==> src/rtl/axi_pkg.sv <==
// Shared types and address map for the SASD AXI read-path arbiter.
package axi_pkg;

    typedef enum logic [1:0] {
        IDLE = 2'd0,
        ADDR = 2'd1,
        DATA = 2'd2
    } arb_state_e;

    localparam int NUM_SLV = 3;
    localparam int SLV_IM  = 0;
    localparam int SLV_DM  = 1;
    localparam int SLV_DEF = 2;

    localparam logic [15:0] IM_BASE_HI = 16'h0000;
    localparam logic [15:0] DM_BASE_HI = 16'h0001;

    // One-hot slave select from the upper address half; unmapped space goes to the default slave.
    function automatic logic [NUM_SLV-1:0] decode_slave(input logic [15:0] addr_hi);
        logic [NUM_SLV-1:0] sel;
        sel = {NUM_SLV{1'b0}};
        if (addr_hi == IM_BASE_HI) begin
            sel[SLV_IM] = 1'b1;
        end else if (addr_hi == DM_BASE_HI) begin
            sel[SLV_DM] = 1'b1;
        end else begin
            sel[SLV_DEF] = 1'b1;
        end
        return sel;
    endfunction

endpackage

==> src/rtl/rr_arb2.sv <==
// Two-requester round-robin picker: combinational pick, registered last-grant memory.
module rr_arb2 (
    input  logic       clk,
    input  logic       rst,
    input  logic [1:0] req,
    input  logic       update,
    input  logic       update_idx,
    output logic [1:0] pick,
    output logic       last_grant
);

    logic last_grant_r;

    // Pick the sole requester, or on contention the master not granted last.
    always_comb begin
        pick = 2'b00;
        case (req)
            2'b01:   pick = 2'b01;
            2'b10:   pick = 2'b10;
            2'b11:   pick = last_grant_r ? 2'b01 : 2'b10;
            default: pick = 2'b00;
        endcase
    end

    // Remember the last completed grant; reset value favours M0 on first contention.
    always_ff @(posedge clk or posedge rst) begin
        if (rst) begin
            last_grant_r <= 1'b1;
        end else if (update) begin
            last_grant_r <= update_idx;
        end
    end

    assign last_grant = last_grant_r;

endmodule

==> src/rtl/axi_rd_arbiter.sv <==
// Read-path arbiter/sequencer: round-robin AR grant, slave decode, and R-burst tracking
// with burst-length checking for the SASD AXI interconnect.
module axi_rd_arbiter
    import axi_pkg::*;
#(
    parameter int ADDR_W = 32,
    parameter int LEN_W  = 4,
    parameter int NUM_S  = 3
) (
    input  logic              clk,
    input  logic              rst,
    input  logic              arvalid_m0,
    input  logic              arvalid_m1,
    input  logic [ADDR_W-1:0] araddr_m0,
    input  logic [ADDR_W-1:0] araddr_m1,
    input  logic [LEN_W-1:0]  arlen_m0,
    input  logic [LEN_W-1:0]  arlen_m1,
    input  logic              rready_m0,
    input  logic              rready_m1,
    input  logic [NUM_S-1:0]  arready_s,
    input  logic [NUM_S-1:0]  rvalid_s,
    input  logic [NUM_S-1:0]  rlast_s,
    output logic [1:0]        grant_m,
    output logic [NUM_S-1:0]  slave_sel,
    output logic              addr_phase,
    output logic              data_phase,
    output logic              len_err
);

    localparam int              CNT_W   = LEN_W + 1;
    localparam logic [CNT_W-1:0] CNT_MAX = {CNT_W{1'b1}};
    localparam logic [CNT_W-1:0] CNT_ONE = {{(CNT_W-1){1'b0}}, 1'b1};

    arb_state_e        state_r, state_nxt_s;
    logic [1:0]        grant_r, grant_nxt_s;
    logic [NUM_S-1:0]  sel_r, sel_nxt_s;
    logic              addr_ph_r, addr_ph_nxt_s;
    logic              data_ph_r, data_ph_nxt_s;
    logic              len_err_r, len_err_nxt_s;
    logic [LEN_W-1:0]  arlen_r, arlen_nxt_s;
    logic [CNT_W-1:0]  cnt_r, cnt_nxt_s;

    logic [1:0]        pick_s;
    logic              upd_s;
    logic              last_grant_s;
    logic [ADDR_W-1:0] win_addr_s;
    logic [LEN_W-1:0]  win_len_s;
    logic              gnt_arvalid_s, gnt_rready_s;
    logic              sel_arready_s, sel_rvalid_s, sel_rlast_s;
    logic              ar_hs_s, r_beat_s;

    rr_arb2 u_rr (
        .clk        (clk),
        .rst        (rst),
        .req        ({arvalid_m1, arvalid_m0}),
        .update     (upd_s),
        .update_idx (grant_r[1]),
        .pick       (pick_s),
        .last_grant (last_grant_s)
    );

    assign win_addr_s    = pick_s[0] ? araddr_m0 : araddr_m1;
    assign win_len_s     = pick_s[0] ? arlen_m0 : arlen_m1;
    assign gnt_arvalid_s = (grant_r[0] & arvalid_m0) | (grant_r[1] & arvalid_m1);
    assign gnt_rready_s  = (grant_r[0] & rready_m0) | (grant_r[1] & rready_m1);
    // Only the latched slave's handshake lines are observed.
    assign sel_arready_s = |(arready_s & sel_r);
    assign sel_rvalid_s  = |(rvalid_s & sel_r);
    assign sel_rlast_s   = |(rlast_s & sel_r);
    assign ar_hs_s       = (state_r == ADDR) && gnt_arvalid_s && sel_arready_s;
    assign r_beat_s      = (state_r == DATA) && sel_rvalid_s && gnt_rready_s;

    // Next-state, next-output and beat-accounting logic.
    always_comb begin
        state_nxt_s   = state_r;
        grant_nxt_s   = grant_r;
        sel_nxt_s     = sel_r;
        arlen_nxt_s   = arlen_r;
        cnt_nxt_s     = cnt_r;
        len_err_nxt_s = 1'b0;
        upd_s         = 1'b0;
        case (state_r)
            IDLE: begin
                if (arvalid_m0 || arvalid_m1) begin
                    state_nxt_s = ADDR;
                    grant_nxt_s = pick_s;
                    sel_nxt_s   = decode_slave(win_addr_s[ADDR_W-1:ADDR_W-16]);
                    arlen_nxt_s = win_len_s;
                end else begin
                    grant_nxt_s = 2'b00;
                    sel_nxt_s   = {NUM_S{1'b0}};
                end
            end
            ADDR: begin
                if (ar_hs_s) begin
                    state_nxt_s = DATA;
                    cnt_nxt_s   = {CNT_W{1'b0}};
                end else begin
                    state_nxt_s = ADDR;
                end
            end
            DATA: begin
                if (r_beat_s) begin
                    cnt_nxt_s = (cnt_r == CNT_MAX) ? cnt_r : cnt_r + CNT_ONE;
                    if (sel_rlast_s) begin
                        len_err_nxt_s = (cnt_r != {1'b0, arlen_r});
                        upd_s         = 1'b1;
                        state_nxt_s   = IDLE;
                        grant_nxt_s   = 2'b00;
                        sel_nxt_s     = {NUM_S{1'b0}};
                    end else begin
                        len_err_nxt_s = (cnt_r == {1'b0, arlen_r});
                    end
                end else begin
                    cnt_nxt_s = cnt_r;
                end
            end
            default: begin
                state_nxt_s = IDLE;
                grant_nxt_s = 2'b00;
                sel_nxt_s   = {NUM_S{1'b0}};
            end
        endcase
        addr_ph_nxt_s = (state_nxt_s == ADDR);
        data_ph_nxt_s = (state_nxt_s == DATA);
    end

    // FSM state register.
    always_ff @(posedge clk or posedge rst) begin
        if (rst) begin
            state_r <= IDLE;
        end else begin
            state_r <= state_nxt_s;
        end
    end

    // Registered outputs, latched burst length and beat counter.
    always_ff @(posedge clk or posedge rst) begin
        if (rst) begin
            grant_r   <= 2'b00;
            sel_r     <= {NUM_S{1'b0}};
            addr_ph_r <= 1'b0;
            data_ph_r <= 1'b0;
            len_err_r <= 1'b0;
            arlen_r   <= {LEN_W{1'b0}};
            cnt_r     <= {CNT_W{1'b0}};
        end else begin
            grant_r   <= grant_nxt_s;
            sel_r     <= sel_nxt_s;
            addr_ph_r <= addr_ph_nxt_s;
            data_ph_r <= data_ph_nxt_s;
            len_err_r <= len_err_nxt_s;
            arlen_r   <= arlen_nxt_s;
            cnt_r     <= cnt_nxt_s;
        end
    end

    assign grant_m    = grant_r;
    assign slave_sel  = sel_r;
    assign addr_phase = addr_ph_r;
    assign data_phase = data_ph_r;
    assign len_err    = len_err_r;

endmodule

==> config.mk <==
export PLATFORM = asap7
export DESIGN_NAME = axi_rd_arbiter
export DESIGN_NICKNAME = d
export VERILOG_FILES = /design/src/rtl/axi_pkg.sv /design/src/rtl/rr_arb2.sv /design/src/rtl/axi_rd_arbiter.sv
export SDC_FILE = /design/constraint.sdc
export NUM_CORES = 1
export LEC_CHECK = 0
export ABC_AREA = 1
export BUFFER_PORTS_ARGS = -buffer_cell BUFx2_ASAP7_75t_R
export CORE_UTILIZATION = 46
export CORNER = WC
export CTS_CLUSTER_SIZE = 40
export DETAILED_ROUTE_END_ITERATION = 16
export GPL_ROUTABILITY_DRIVEN = 0
export PLACE_DENSITY = 0.86
export SETUP_SLACK_MARGIN = 50.0
export SYNTH_ARGS = -nofsm -noshare
export SYNTH_HDL_FRONTEND = slang
export SYNTH_SLANG_ARGS = --single-unit
==> constraint.sdc <==
# times in ps, capacitances in fF
create_clock -name clk -period 480 [get_ports clk]
set_clock_uncertainty 5 [all_clocks]
set_input_delay 96 -clock clk [delete_from_list [all_inputs] [get_ports clk]]
set_output_delay 96 -clock clk [all_outputs]
set_load 2 [all_outputs]
### Word-level counts from Yosys, hierarchy flattened

Index checks and enable logic that the tools add are counted.

| operators by class | value |
|---|---|
| bitwise operators | 10 |
| add/sub/neg operators | 1 |
| div/mod/pow operators | 0 |
| equal/unequal tests | 15 |
| multiplexer cells | 31 |
| shifts and indexed selects | 0 |
| magnitude comparators | 0 |
| $mul | 0 |
| reductions and logical operators | 14 |

Operator list:

| cell | count |
|---|---|
| 2-to-1 mux 32 bit | 1 |
| 2-to-1 mux 2 bit | 9 |
| one-hot mux 2 bit (3 select lines) | 3 |
| == test 16 x 1 -> 1 bit, second input constant | 1 |
| zero test 16 bit | 1 |
| 2-to-1 mux 5 bit | 3 |
| one-hot mux 5 bit (2 select lines) | 1 |
| AND 3 bit | 3 |
| 2-to-1 mux 1 bit | 9 |
| 2-to-1 mux 3 bit | 3 |
| one-hot mux 3 bit (3 select lines) | 1 |
| OR reduction 3 bit | 3 |
| == test 2 bit, second input constant | 4 |
| != test 2 bit, second input constant | 4 |
| == test 2 x 1 -> 1 bit, second input constant | 3 |
| adder 5 x 1 -> 5 bit, second input constant | 1 |
| == test 5 x 4 -> 1 bit | 1 |
| == test 5 bit, second input constant | 1 |
| != test 5 x 4 -> 1 bit | 1 |
| AND 1 bit | 4 |
| logical AND 1 bit | 4 |
| 2-to-1 mux 4 bit | 1 |
| AND reduction 4 bit | 1 |
| AND reduction 3 bit | 1 |
| 6 further kinds | 7 |

| word-level totals | value |
|---|---|
| output and inout bits | 8 |
| memory bits (writable) | 0 |
| memories kept | 0 |
| latch bits | 0 |
| register bits after elaboration | 20 |
| input port bits | 87 |
| ROM bits | 0 |
| word-level logic and storage cells | 80 |

### Logic depth before layout (Yosys ltp)

Gate-level depths: netlist of run 1.

| logic depth | value |
|---|---|
| depth after elaboration | 8 |
| gate-level depth with buffers | 9 |
| gate-level depth less buffers | 9 |

### Modules after synthesis

Synthesis of run 1 repeated with hierarchy kept, for this count alone.

| unflattened totals | value |
|---|---|
| cells, all modules | 193 |
| area total of the unflattened synthesis | 23.168 µm² |

By module, submodules not included:

| module | area each (µm²) | cells each | sequential area each (µm²) | instances |
|---|---|---|---|---|
| axi_rd_arbiter | 22.089 | 183 | 6.444 | 1 |
| rr_arb2 | 1.079 | 10 | 0.379 | 1 |

### Least setup slack after synthesis of run 1

No wires, ideal clock.

| timing path | value |
|---|---|
| path kind | register to register |
| start point | reg, netlist name data_phase |
| end point | reg cnt_r[1] |
| library setup time | 36.4 ps |
| slack | 65.4 ps |
| data arrival time | 373.1 ps |
| required time | 438.6 ps |
| period minus slack after synthesis | 414.6 ps |
| buffers on the path | 0 |
| cell stages (with the launch flop) | 9 |
| cells stage by stage | DFFASRHQNx1 INVx2 NOR2x2 INVx1 NOR2x1 NAND2x1 OAI21x1 AND2x2 NOR2x2 |

RTL lines:

| what | line | source |
|---|---|---|
| end signal, assigned | axi_rd_arbiter.sv:146 | `cnt_r <= {CNT_W{1'b0}};` |
| end signal, assigned | axi_rd_arbiter.sv:154 | `cnt_r <= cnt_nxt_s;` |
| end, declared | axi_rd_arbiter.sv:41 | `logic [CNT_W-1:0] cnt_r, cnt_nxt_s;` |

### Final worst setup path of run 1

| timing path | value |
|---|---|
| start point | reg cnt_r[1] |
| end point | reg cnt_r[3] |

| on the way | value |
|---|---|
| word-level cells in the longest chain between the ends | 4 |
| elaborated cells between the ends (all ways) | 7 |
| classes of those cells | add/sub (1); eq/ne (2); mux (3); reduce/logical (1) |

Ends and longest elaborated chain:

| what | line | source |
|---|---|---|
| adder 5 x 1 -> 5 bit | axi_rd_arbiter.sv:104 | `cnt_nxt_s = (cnt_r == CNT_MAX) ? cnt_r : cnt_r + CNT_ONE;` |
| 2-to-1 mux 5 bit | axi_rd_arbiter.sv:104 |  |
| 2-to-1 mux 5 bit | axi_rd_arbiter.sv:103 | `if (r_beat_s) begin` |
| one-hot mux 5 bit (2 select lines) | axi_rd_arbiter.sv:82 | `case (state_r)` |

Parallel ways exist; a longest one is shown, timed or not. The select of a mux whose other input is x is not followed.
A chain may end at the register's enable or synchronous reset.

==> results.txt, run 1 <==
Yosys reg bits: 18
CP delay by family, top: simple AND/OR/NAND/NOR gates
Worst EP required: 516 ps
Core area: 46.3 µm²
Worst-path cell chain: INVx1 -> AND3x1 -> AND3x1 -> OAI21x1 -> AND2x2 -> NOR2x2
Top Ports: 95
Most common cell after layout, fill and taps aside: BUFx2
Vias in the first global route: 1,737
I/O Buffers: 62
Final cell count without fillers: 317
Fraction of layout cells with a size suffix above 1: 39.3%
Comb power frac: 56.9%
Final period util: 86.3%
Initial DRC count: 20
Clock Pin Slew Worst Setup and Hold Paths: 49 ps
Worst Path Buf+Inv: 1
Max-slew violations: 0
Fin. Hold Viols: 0
Sequential cell area: 6.82 µm²
Clock Power Share: 11.3%
WP depth: 6
Starting Density: 47.7%
Routed wire length per instance: 1.35 µm
Hpwl dp: 374 µm
Leakage: 296 nW
DRC Markers: 0
Maximum number of pins on one net before global-route repair: 19
Slew @ Worst Pin: 245 ps
Critical path's largest stage delay: 110 ps
Die X: 8.93 µm
Setup_tns: 0 ps
GRT Residual Overflow: 0
F_max: 2410 MHz
Sequential Power Share: 31.8%
Worst Setup End Kind: flop
Number of detailed-route iterations in the first pass: 2
Rel. slew slack: 23.4%
Cell Rows: 25
Net Sw Frac: 42.4%
Most frequent cells in the layout: 72 x BUFx2, 33 x NAND2x1, 26 x NOR2x1
Setup crit start kind: flop
RSZ-0062 raised after global routing: false
Gate Count Post-Synth: 178
Top_reg_cell synth: DFFASRHQNx1
# H-tree levels: 1
Asr flop ratio synth: 100%
Final WL: 429 µm
Crit path top cell by count: AND3x1
Vias per cell: 5.49
CP Max Fanout: 6
Setup violators final: 0
Mapped Area: 22.1 µm²
Worst Hold Depth: 3
Die area: 79.7 µm²
PwrDens: 6390 mW/mm²
TritonCTS clock tree: done
Fill cells: 257
Root buf cell: BUFx2
Syn_area_per_cell: 0.124 µm²
Nets: 355
Worst r2r path cells: 6
Antenna cells: 0
Net Sw Power: 0.0000807 W
Internal Power: 0.000109 W
Footprint of the multi-input gates: 13.7 µm²
Num CTS Buffers: 3
Worst min path class: primary input to flop
Sequential element share of the synthesized area: 30.9%
Critical Path Slowest Stage Cell: DFFASRHQNx1
Final min period: 414 ps
Status: complete, no violations
Kind of critical path: flop to flop
Vias: 1,741
Cells after DPL: 307
CP arrival: 450 ps
Clock latency on the worst-skew pair: 67 ps
Worst-case clock buffer depth: 2
IR drop worst, VDD: 0.00154 V
Synth Warn #: 1
DRT antenna net count: 0
DIE HEIGHT: 8.93 µm
Global Route Usage Sum: 6.98%
Area grow syn2layout: 34.7%
Max_cap viols: 0
Global-route wire length before repair: 714 µm
Clock sinks: 18
Yosys cell types: 24
==> sequential cells by signal, indices dropped and copies added, names as in the netlist <==
signal           count
u_rr.last_grant      1
arlen_r              4
addr_phase           1
cnt_r                5
data_phase           1
slave_sel            3
len_err              1
grant_m              2
==> per-stage QoR <==
step                setup slack [ps]  area [µm²]  total power [W]  util (%)  hold WS (ps)
finish                          65.8        29.8         0.000190      64.3          47.0
global route                    51.9        29.8         0.000197      64.3          44.7
CTS                             63.0        29.4         0.000185      63.5          47.5
detailed placement              44.2        28.8         0.000163      62.2          81.2
global placement                48.4        28.8         0.000160      62.2          80.8
floorplan                       65.4        22.8         0.000143         -          77.9
==> area by class of cell <==
class                   count  area share, %
multi-input cells         131           46.1
flip-flops and latches     18           22.9
repair buffers             71           17.9
well taps                  50           4.90
inverters                  25           4.21
tie cells                  18           2.65
clock buffers               4           1.32
==> cell usage after synthesis (all sizes together) (2+ instances only) <==
cell type	n	share of area [%]
INV	25	5.7
BUF	3	1.1
AND3	4	1.6
NAND2	34	14
OR2	2	0.79
XOR2	4	2.9
OAI22	4	2.6
OAI21	19	10
NOR3	3	2.2
AO21	7	2.8
DFFASRHQN	18	31
OR3	3	1.2
AOI21	8	4.2
NOR2	32	14
AND2	4	1.6
OA21	3	1.4
NAND3	3	2.2
==> worst paths after layout <==
check	from	to	slack, ps
max	cnt_r[1]	cnt_r[3]	66
max in group asynchronous	rst	u_rr.last_grant	287
min	arlen_m0[0]	arlen_r[0]	47
min reg2reg	arlen_r[3]	arlen_r[3]	79
min in group asynchronous	rst	arlen_r[2]	77
max reg2reg	cnt_r[1]	cnt_r[3]	66
==> cells by family (layout without fill, tap and decap cells) <==
logic type,after synthesis,in the layout,share of synthesized area [%]
AO/OA/AOI/OAI,42,42,21.7
other,1,18,0.198
XOR/XNOR,4,4,2.90
flip-flops,18,18,30.9
buffers and inverters,28,100,6.80
AND/OR/NAND/NOR,85,85,37.5
==> power groups by stage <==
stage | combinational, W | clock [W] | sequential [W]
3_3_place_gp | 0.0000974 | 0 | 0.0000630
4_1_cts | 0.000102 | 0.0000215 | 0.0000619
3_5_place_dp | 0.0000989 | 0 | 0.0000637
2_1_floorplan | 0.0000815 | 0 | 0.0000620
6_report | 0.000108 | 0.0000214 | 0.0000605
5_1_grt | 0.000113 | 0.0000228 | 0.0000615
==> per-layer routing <==
layer	global-route usage (%)	wire, µm
M2	12.3	133
M3	14.5	207
M4	4.35	64
M5	2.97	24
M6	0	0
M7	0	0
==> worst min-delay path: cells and delay by family <==
kind                   cells  cell delay (ps)
buffers and inverters      1               24
AND/OR/NAND/NOR            1               17
AO/OA/AOI/OAI              1               13
==> what timing repair did <==
| item | in CTS | in global routing |
|---|---|---|
| endpoints found under the setup margin | 2 | 3 |
| pin swaps | 1 | 0 |
| hold buffers | 0 | 0 |
| resized for setup | 0 | 0 |
| setup buffers | 2 | 4 |
Power figures use the tool's default switching activity.
==> inputs of run 2 (changes only) <==
- CORE_UTILIZATION: 46 -> 48
- CTS_BUF_LIST: unset -> BUFx8_ASAP7_75t_R
- PLACE_DENSITY: 0.86 -> 0.89
==> results.txt, run 2 (synthesis results as in run 1) <==
Critical path's largest stage delay: 114 ps
Cts repair resizes: 0
Core area: 43.7 µm²
PwrDens: 6590 mW/mm²
Worst Setup End Kind: flop
Rel. slew slack: 25.7%
Nets: 353
Cts hold-fix bufs: 0
TritonCTS clock tree: done
Reg with most FFs: cnt_r
Slew @ Worst Pin: 238 ps
Num CTS Buffers: 3
Final total power: 0.000196 W
CP arrival: 461 ps
Clock sinks: 18
CP Max Fanout: 5
Final WL: 411 µm
Worst-case clock buffer depth: 2
Hpwl dp: 365 µm
Die X: 8.78 µm
Die area: 77.1 µm²
GRT Residual Overflow: 0
Max-slew violations: 0
Clock Pin Slew Worst Setup and Hold Paths: 21 ps
Max reg flops: 5
Clock latency on the worst-skew pair: 63 ps
DRT antenna net count: 0
Leakage: 301 nW
Status: complete, no violations
Global Route Usage Sum: 7.23%
RSZ-0062 raised after global routing: false
Maximum number of pins on one net before global-route repair: 19
Vias in the first global route: 1,712
Starting Density: 50.5%
Final min period: 410 ps
DRC Markers: 0
Post-CTS setup buffer count: 3
Routed wire length per instance: 1.31 µm
Setup ws final: 70.2 ps
# H-tree levels: 1
Vias: 1,717
Worst min path class: primary input to flop
Max_cap viols: 0
Worst EP required: 531 ps
F_max: 2440 MHz
Fin. Hold Viols: 0
Global-route wire length before repair: 725 µm
IR drop worst, VDD: 0.00188 V
Antenna cells: 0
Vias per cell: 5.49
R2r setup slk: 70 ps
Critical Path Slowest Stage Cell: DFFASRHQNx1
Fill cells: 244
Setup_tns: 0 ps
Crit path top cell by count: AND3x1
Final period util: 85.4%
Worst-path cell chain: INVx2 -> AND3x1 -> AND3x1 -> OAI21x1 -> BUFx2 -> AOI21x1 -> NOR2x2
Kind of critical path: flop to flop
Setup crit start kind: flop
Setup WS pre-CTS: 44.7 ps
DIE HEIGHT: 8.78 µm
Worst Path Buf+Inv: 2
Initial DRC count: 14
I/O Buffers: 62
Cell Rows: 24
CP delay by family, top: simple AND/OR/NAND/NOR gates
Setup violators final: 0
Most frequent cells in the layout: 68 x BUFx2, 33 x NAND2x1, 26 x NOR2x1
Most common cell after layout, fill and taps aside: BUFx2
Number of detailed-route iterations in the first pass: 3
Root buf cell: BUFx8
Top Ports: 95
Fraction of layout cells with a size suffix above 1: 38.9%
Area grow syn2layout: 34.8%
[run 2: final timing paths]
kind / from / end / cells past startpoint
max: cnt_r[0] / cnt_r[1] / 7
min: arlen_m0[0] / arlen_r[0] / 3
max reg2reg: cnt_r[0] / cnt_r[1] / 7
min reg2reg: arlen_r[1] / arlen_r[1] / 1
max in group asynchronous: rst / u_rr.last_grant / 2
min in group asynchronous: rst / arlen_r[2] / 2
[run 2: metal layers]
metal  track usage [%]  vias to the layer above  wire length, µm
M7                   0                        -                0
M6                   0                        0                0
M5                3.20                        0               22
M4                4.45                       21               64
M3                13.7                      107              184
M2                14.3                      869              140
M1                   -                      720                -
[run 2: area by class of cell]
class | instances | area [µm²] | area share, %
clock buffer | 4 | 0.700 | 2.35
tap | 48 | 1.40 | 4.70
sequential | 18 | 6.82 | 22.9
multi-input combinational | 131 | 13.7 | 46.1
tie | 18 | 0.787 | 2.64
inverter | 25 | 1.25 | 4.21
timing repair buffer | 69 | 5.10 | 17.1
[run 2: worst min-delay path: cells and delay by family]
family / cells / cell delay, ps
AND/OR/NAND/NOR: 1 / 17
AO/OA/AOI/OAI: 1 / 13
buffers and inverters: 1 / 24
[run 2: stage by stage]
step | instances | hold slack [ps] | instance area, µm² | utilization (%)
3_5_place_dp | 306 | 82.6 | 28.8 | 65.8
3_3_place_gp | 306 | 80.9 | 28.8 | 65.8
4_1_cts | 313 | 59.6 | 29.8 | 68.1
6_report | 313 | 59.5 | 29.8 | 68.1
2_1_floorplan | 195 | 77.9 | 22.8 | -
5_1_grt | 313 | 59.8 | 29.8 | 68.1
[run 2: power breakdown]
part	switching [W]	internal, W
clock network	0.0000116	0.0000221
logic	0.0000540	0.0000457
registers	0.0000137	0.0000489
total	0.0000794	0.000117
==> inputs of run 3 (changes only) <==
- PLACE_DENSITY: 0.89 -> 0.88
- SKIP_CTS_REPAIR_TIMING: unset -> 1
- SYNTH_HIERARCHICAL: unset -> 1
- SYNTH_MINIMUM_KEEP_SIZE: unset -> 0
==> results.txt, run 3 <==
Maximum number of pins on one net before global-route repair: 18
Final min period: 398 ps
Worst Setup End Kind: flop
Setup WS pre-CTS: 24.8 ps
Starting Density: 49.7%
Vias in the first global route: 1,948
Worst-case clock buffer depth: 2
Worst-path cell chain: INVx4 -> AND2x4 -> OAI21x1 -> NOR2x2 -> INVx4 -> OAI21x1 -> NAND2x1 -> OAI21x1
Max-slew violations: 0
Gate Count Post-Synth: 193
Sequential element share of the synthesized area: 29.5%
Synth top area cells: DFFASRHQNx1 29%, NOR2x1 12%, OAI21x1 8.6%
Antenna cells: 0
DR WL M4: 54 µm
Rel. slew slack: 29.6%
Global-route wire length before repair: 735 µm
Kind of critical path: flop to flop
Vias per cell: 5.50
Mapped Area: 23.2 µm²
Initial DRC count: 14
Clock Pin Slew Worst Setup and Hold Paths: 22 ps
Synth Warn #: 33
Routed wire length per instance: 1.30 µm
DRT antenna net count: 0
Final period util: 82.9%
Die X: 8.95 µm
Reg with most FFs: cnt_r
M3 Routed Length: 197 µm
TritonCTS clock tree: done
Top Ports: 95
Net Sw Frac: 24.9%
Core area: 46.7 µm²
CP Max Fanout: 8
Clock latency on the worst-skew pair: 63 ps
Yosys reg bits: 18
Net Sw Power: 0.0000188 W
Clock Power Share: 44.4%
Cell taking the most area after synthesis: DFFASRHQNx1
Max_cap viols: 0
RSZ-0062 raised after global routing: false
# H-tree levels: 1
Worst min path class: primary input to async pin
Area grow syn2layout: 33.0%
Count leader, synth: NOR2x1
Setup crit start kind: flop
Crit path top cell by count: OAI21x1
Worst Path Buf+Inv: 2
Synth cell count leaders: 31 x NOR2x1, 25 x INVx1, 22 x NAND2x1
Vias: 1,800
Internal Power: 0.0000563 W
Worst EP required: 507 ps
Most common cell after layout, fill and taps aside: BUFx2
Setup_tns: 0 ps
Min Hold Slack: 22.3 ps
Hpwl dp: 374 µm
Setup ws final: 82.3 ps
Global Route Usage Sum: 7.15%
Final WL: 425 µm
Nets: 365
I/O Buffers: 62
IR drop worst, VDD: 0.00128 V
Syn_area_per_cell: 0.120 µm²
CP arrival: 425 ps
DRC Markers: 0
Number of detailed-route iterations in the first pass: 3
Final cell count without fillers: 327
Yosys cell types: 29
Num CTS Buffers: 3
Critical Path Slowest Stage Cell: DFFASRHQNx1
Fraction of layout cells with a size suffix above 1: 39.4%
Top_reg_cell synth: DFFASRHQNx1
Clock sinks: 18
Sequential Power Share: 34.8%
Asr flop ratio synth: 100%
Critical path's largest stage delay: 113 ps
GRT Residual Overflow: 0
Comb power frac: 20.8%
PwrDens: 2450 mW/mm²
Fin. Hold Viols: 0
Most frequent cells in the layout: 65 x BUFx2, 31 x NOR2x1, 25 x INVx1
Top cell type's share of synthesized area: 29.5%
Leakage: 363 nW
Cells after DPL: 322
CP delay by family, top: flip-flops
Die area: 80.0 µm²
WL M2: 136 µm
Root buf cell: BUFx8
Status: complete, no violations
Max reg flops: 5
Cell Rows: 25
Setup violators final: 0
F_max: 2510 MHz
DIE HEIGHT: 8.95 µm
Slew @ Worst Pin: 225 ps
-- run 3: changes by cell type after synthesis, sizes merged, moves of 2 or more --
cell,delta
XNOR2,+3
AND2,+7
OAI22,-3
INV,+10
AO21,+4
AOI22,+2
OAI21,-2
NAND2,-9
OR3,+3
-- run 3: per-layer routing --
layer / GRT usage (%) / up-vias / share of wire [%]
M6: 0 / 0 / 0
M2: 12.8 / 906 / 32
M3: 14.2 / 106 / 46
M1: - / 752 / -
M4: 3.73 / 36 / 13
M7: 0 / - / 0
M5: 4.51 / 0 / 8.7
-- run 3: path summary, 6_finish.rpt --
kind | from | to | slack, ps | depth (start not counted)
max reg2reg | grant_m[1] | cnt_r[1] | 82 | 8
max | grant_m[1] | cnt_r[1] | 82 | 8
min in group clk | arlen_m1[2] | arlen_r[2] | 84 | 3
max in group asynchronous | rst | addr_phase | 340 | 2
min | rst | u_rr/last_grant | 22 | 2
min reg2reg | grant_m[0] | grant_m[0] | 91 | 1
-- run 3: cell type report --
cell class	count	area, µm²
multi-input cells	135	14.2
well taps	50	1.46
fillers	248	15.8
repair buffers	67	5.03
tie cells	18	0.787
flip-flops and latches	18	6.82
inverters	35	1.84
clock buffers	4	0.700
-- run 3: through the flow --
stage	power, W	area, µm²	util [%]
2_1_floorplan	0.0000348	23.9	-
3_3_place_gp	0.0000422	30.0	64.3
3_5_place_dp	0.0000423	30.0	64.3
4_1_cts	0.0000754	30.7	65.8
5_1_grt	0.0000778	30.8	66.1
6_report	0.0000754	30.8	66.1
-- run 3: cell families after synthesis --
kind of cell    after synthesis  synth area share, %
xor+xnor                      6                 4.15
simple gates                 86                 36.5
flops                        18                 29.5
other cells                   2                0.378
compound gates               43                 20.6
buf+inv                      38                 8.94
-- run 3: power by group through the flow --
stage                     combinational, W  clock [W]  sequential, W
after floorplan                 0.00000792          0      0.0000269
after global placement           0.0000153          0      0.0000269
after detailed placement         0.0000155          0      0.0000269
after CTS                        0.0000155  0.0000337      0.0000263
after global routing             0.0000166  0.0000350      0.0000263
final                            0.0000157  0.0000335      0.0000263
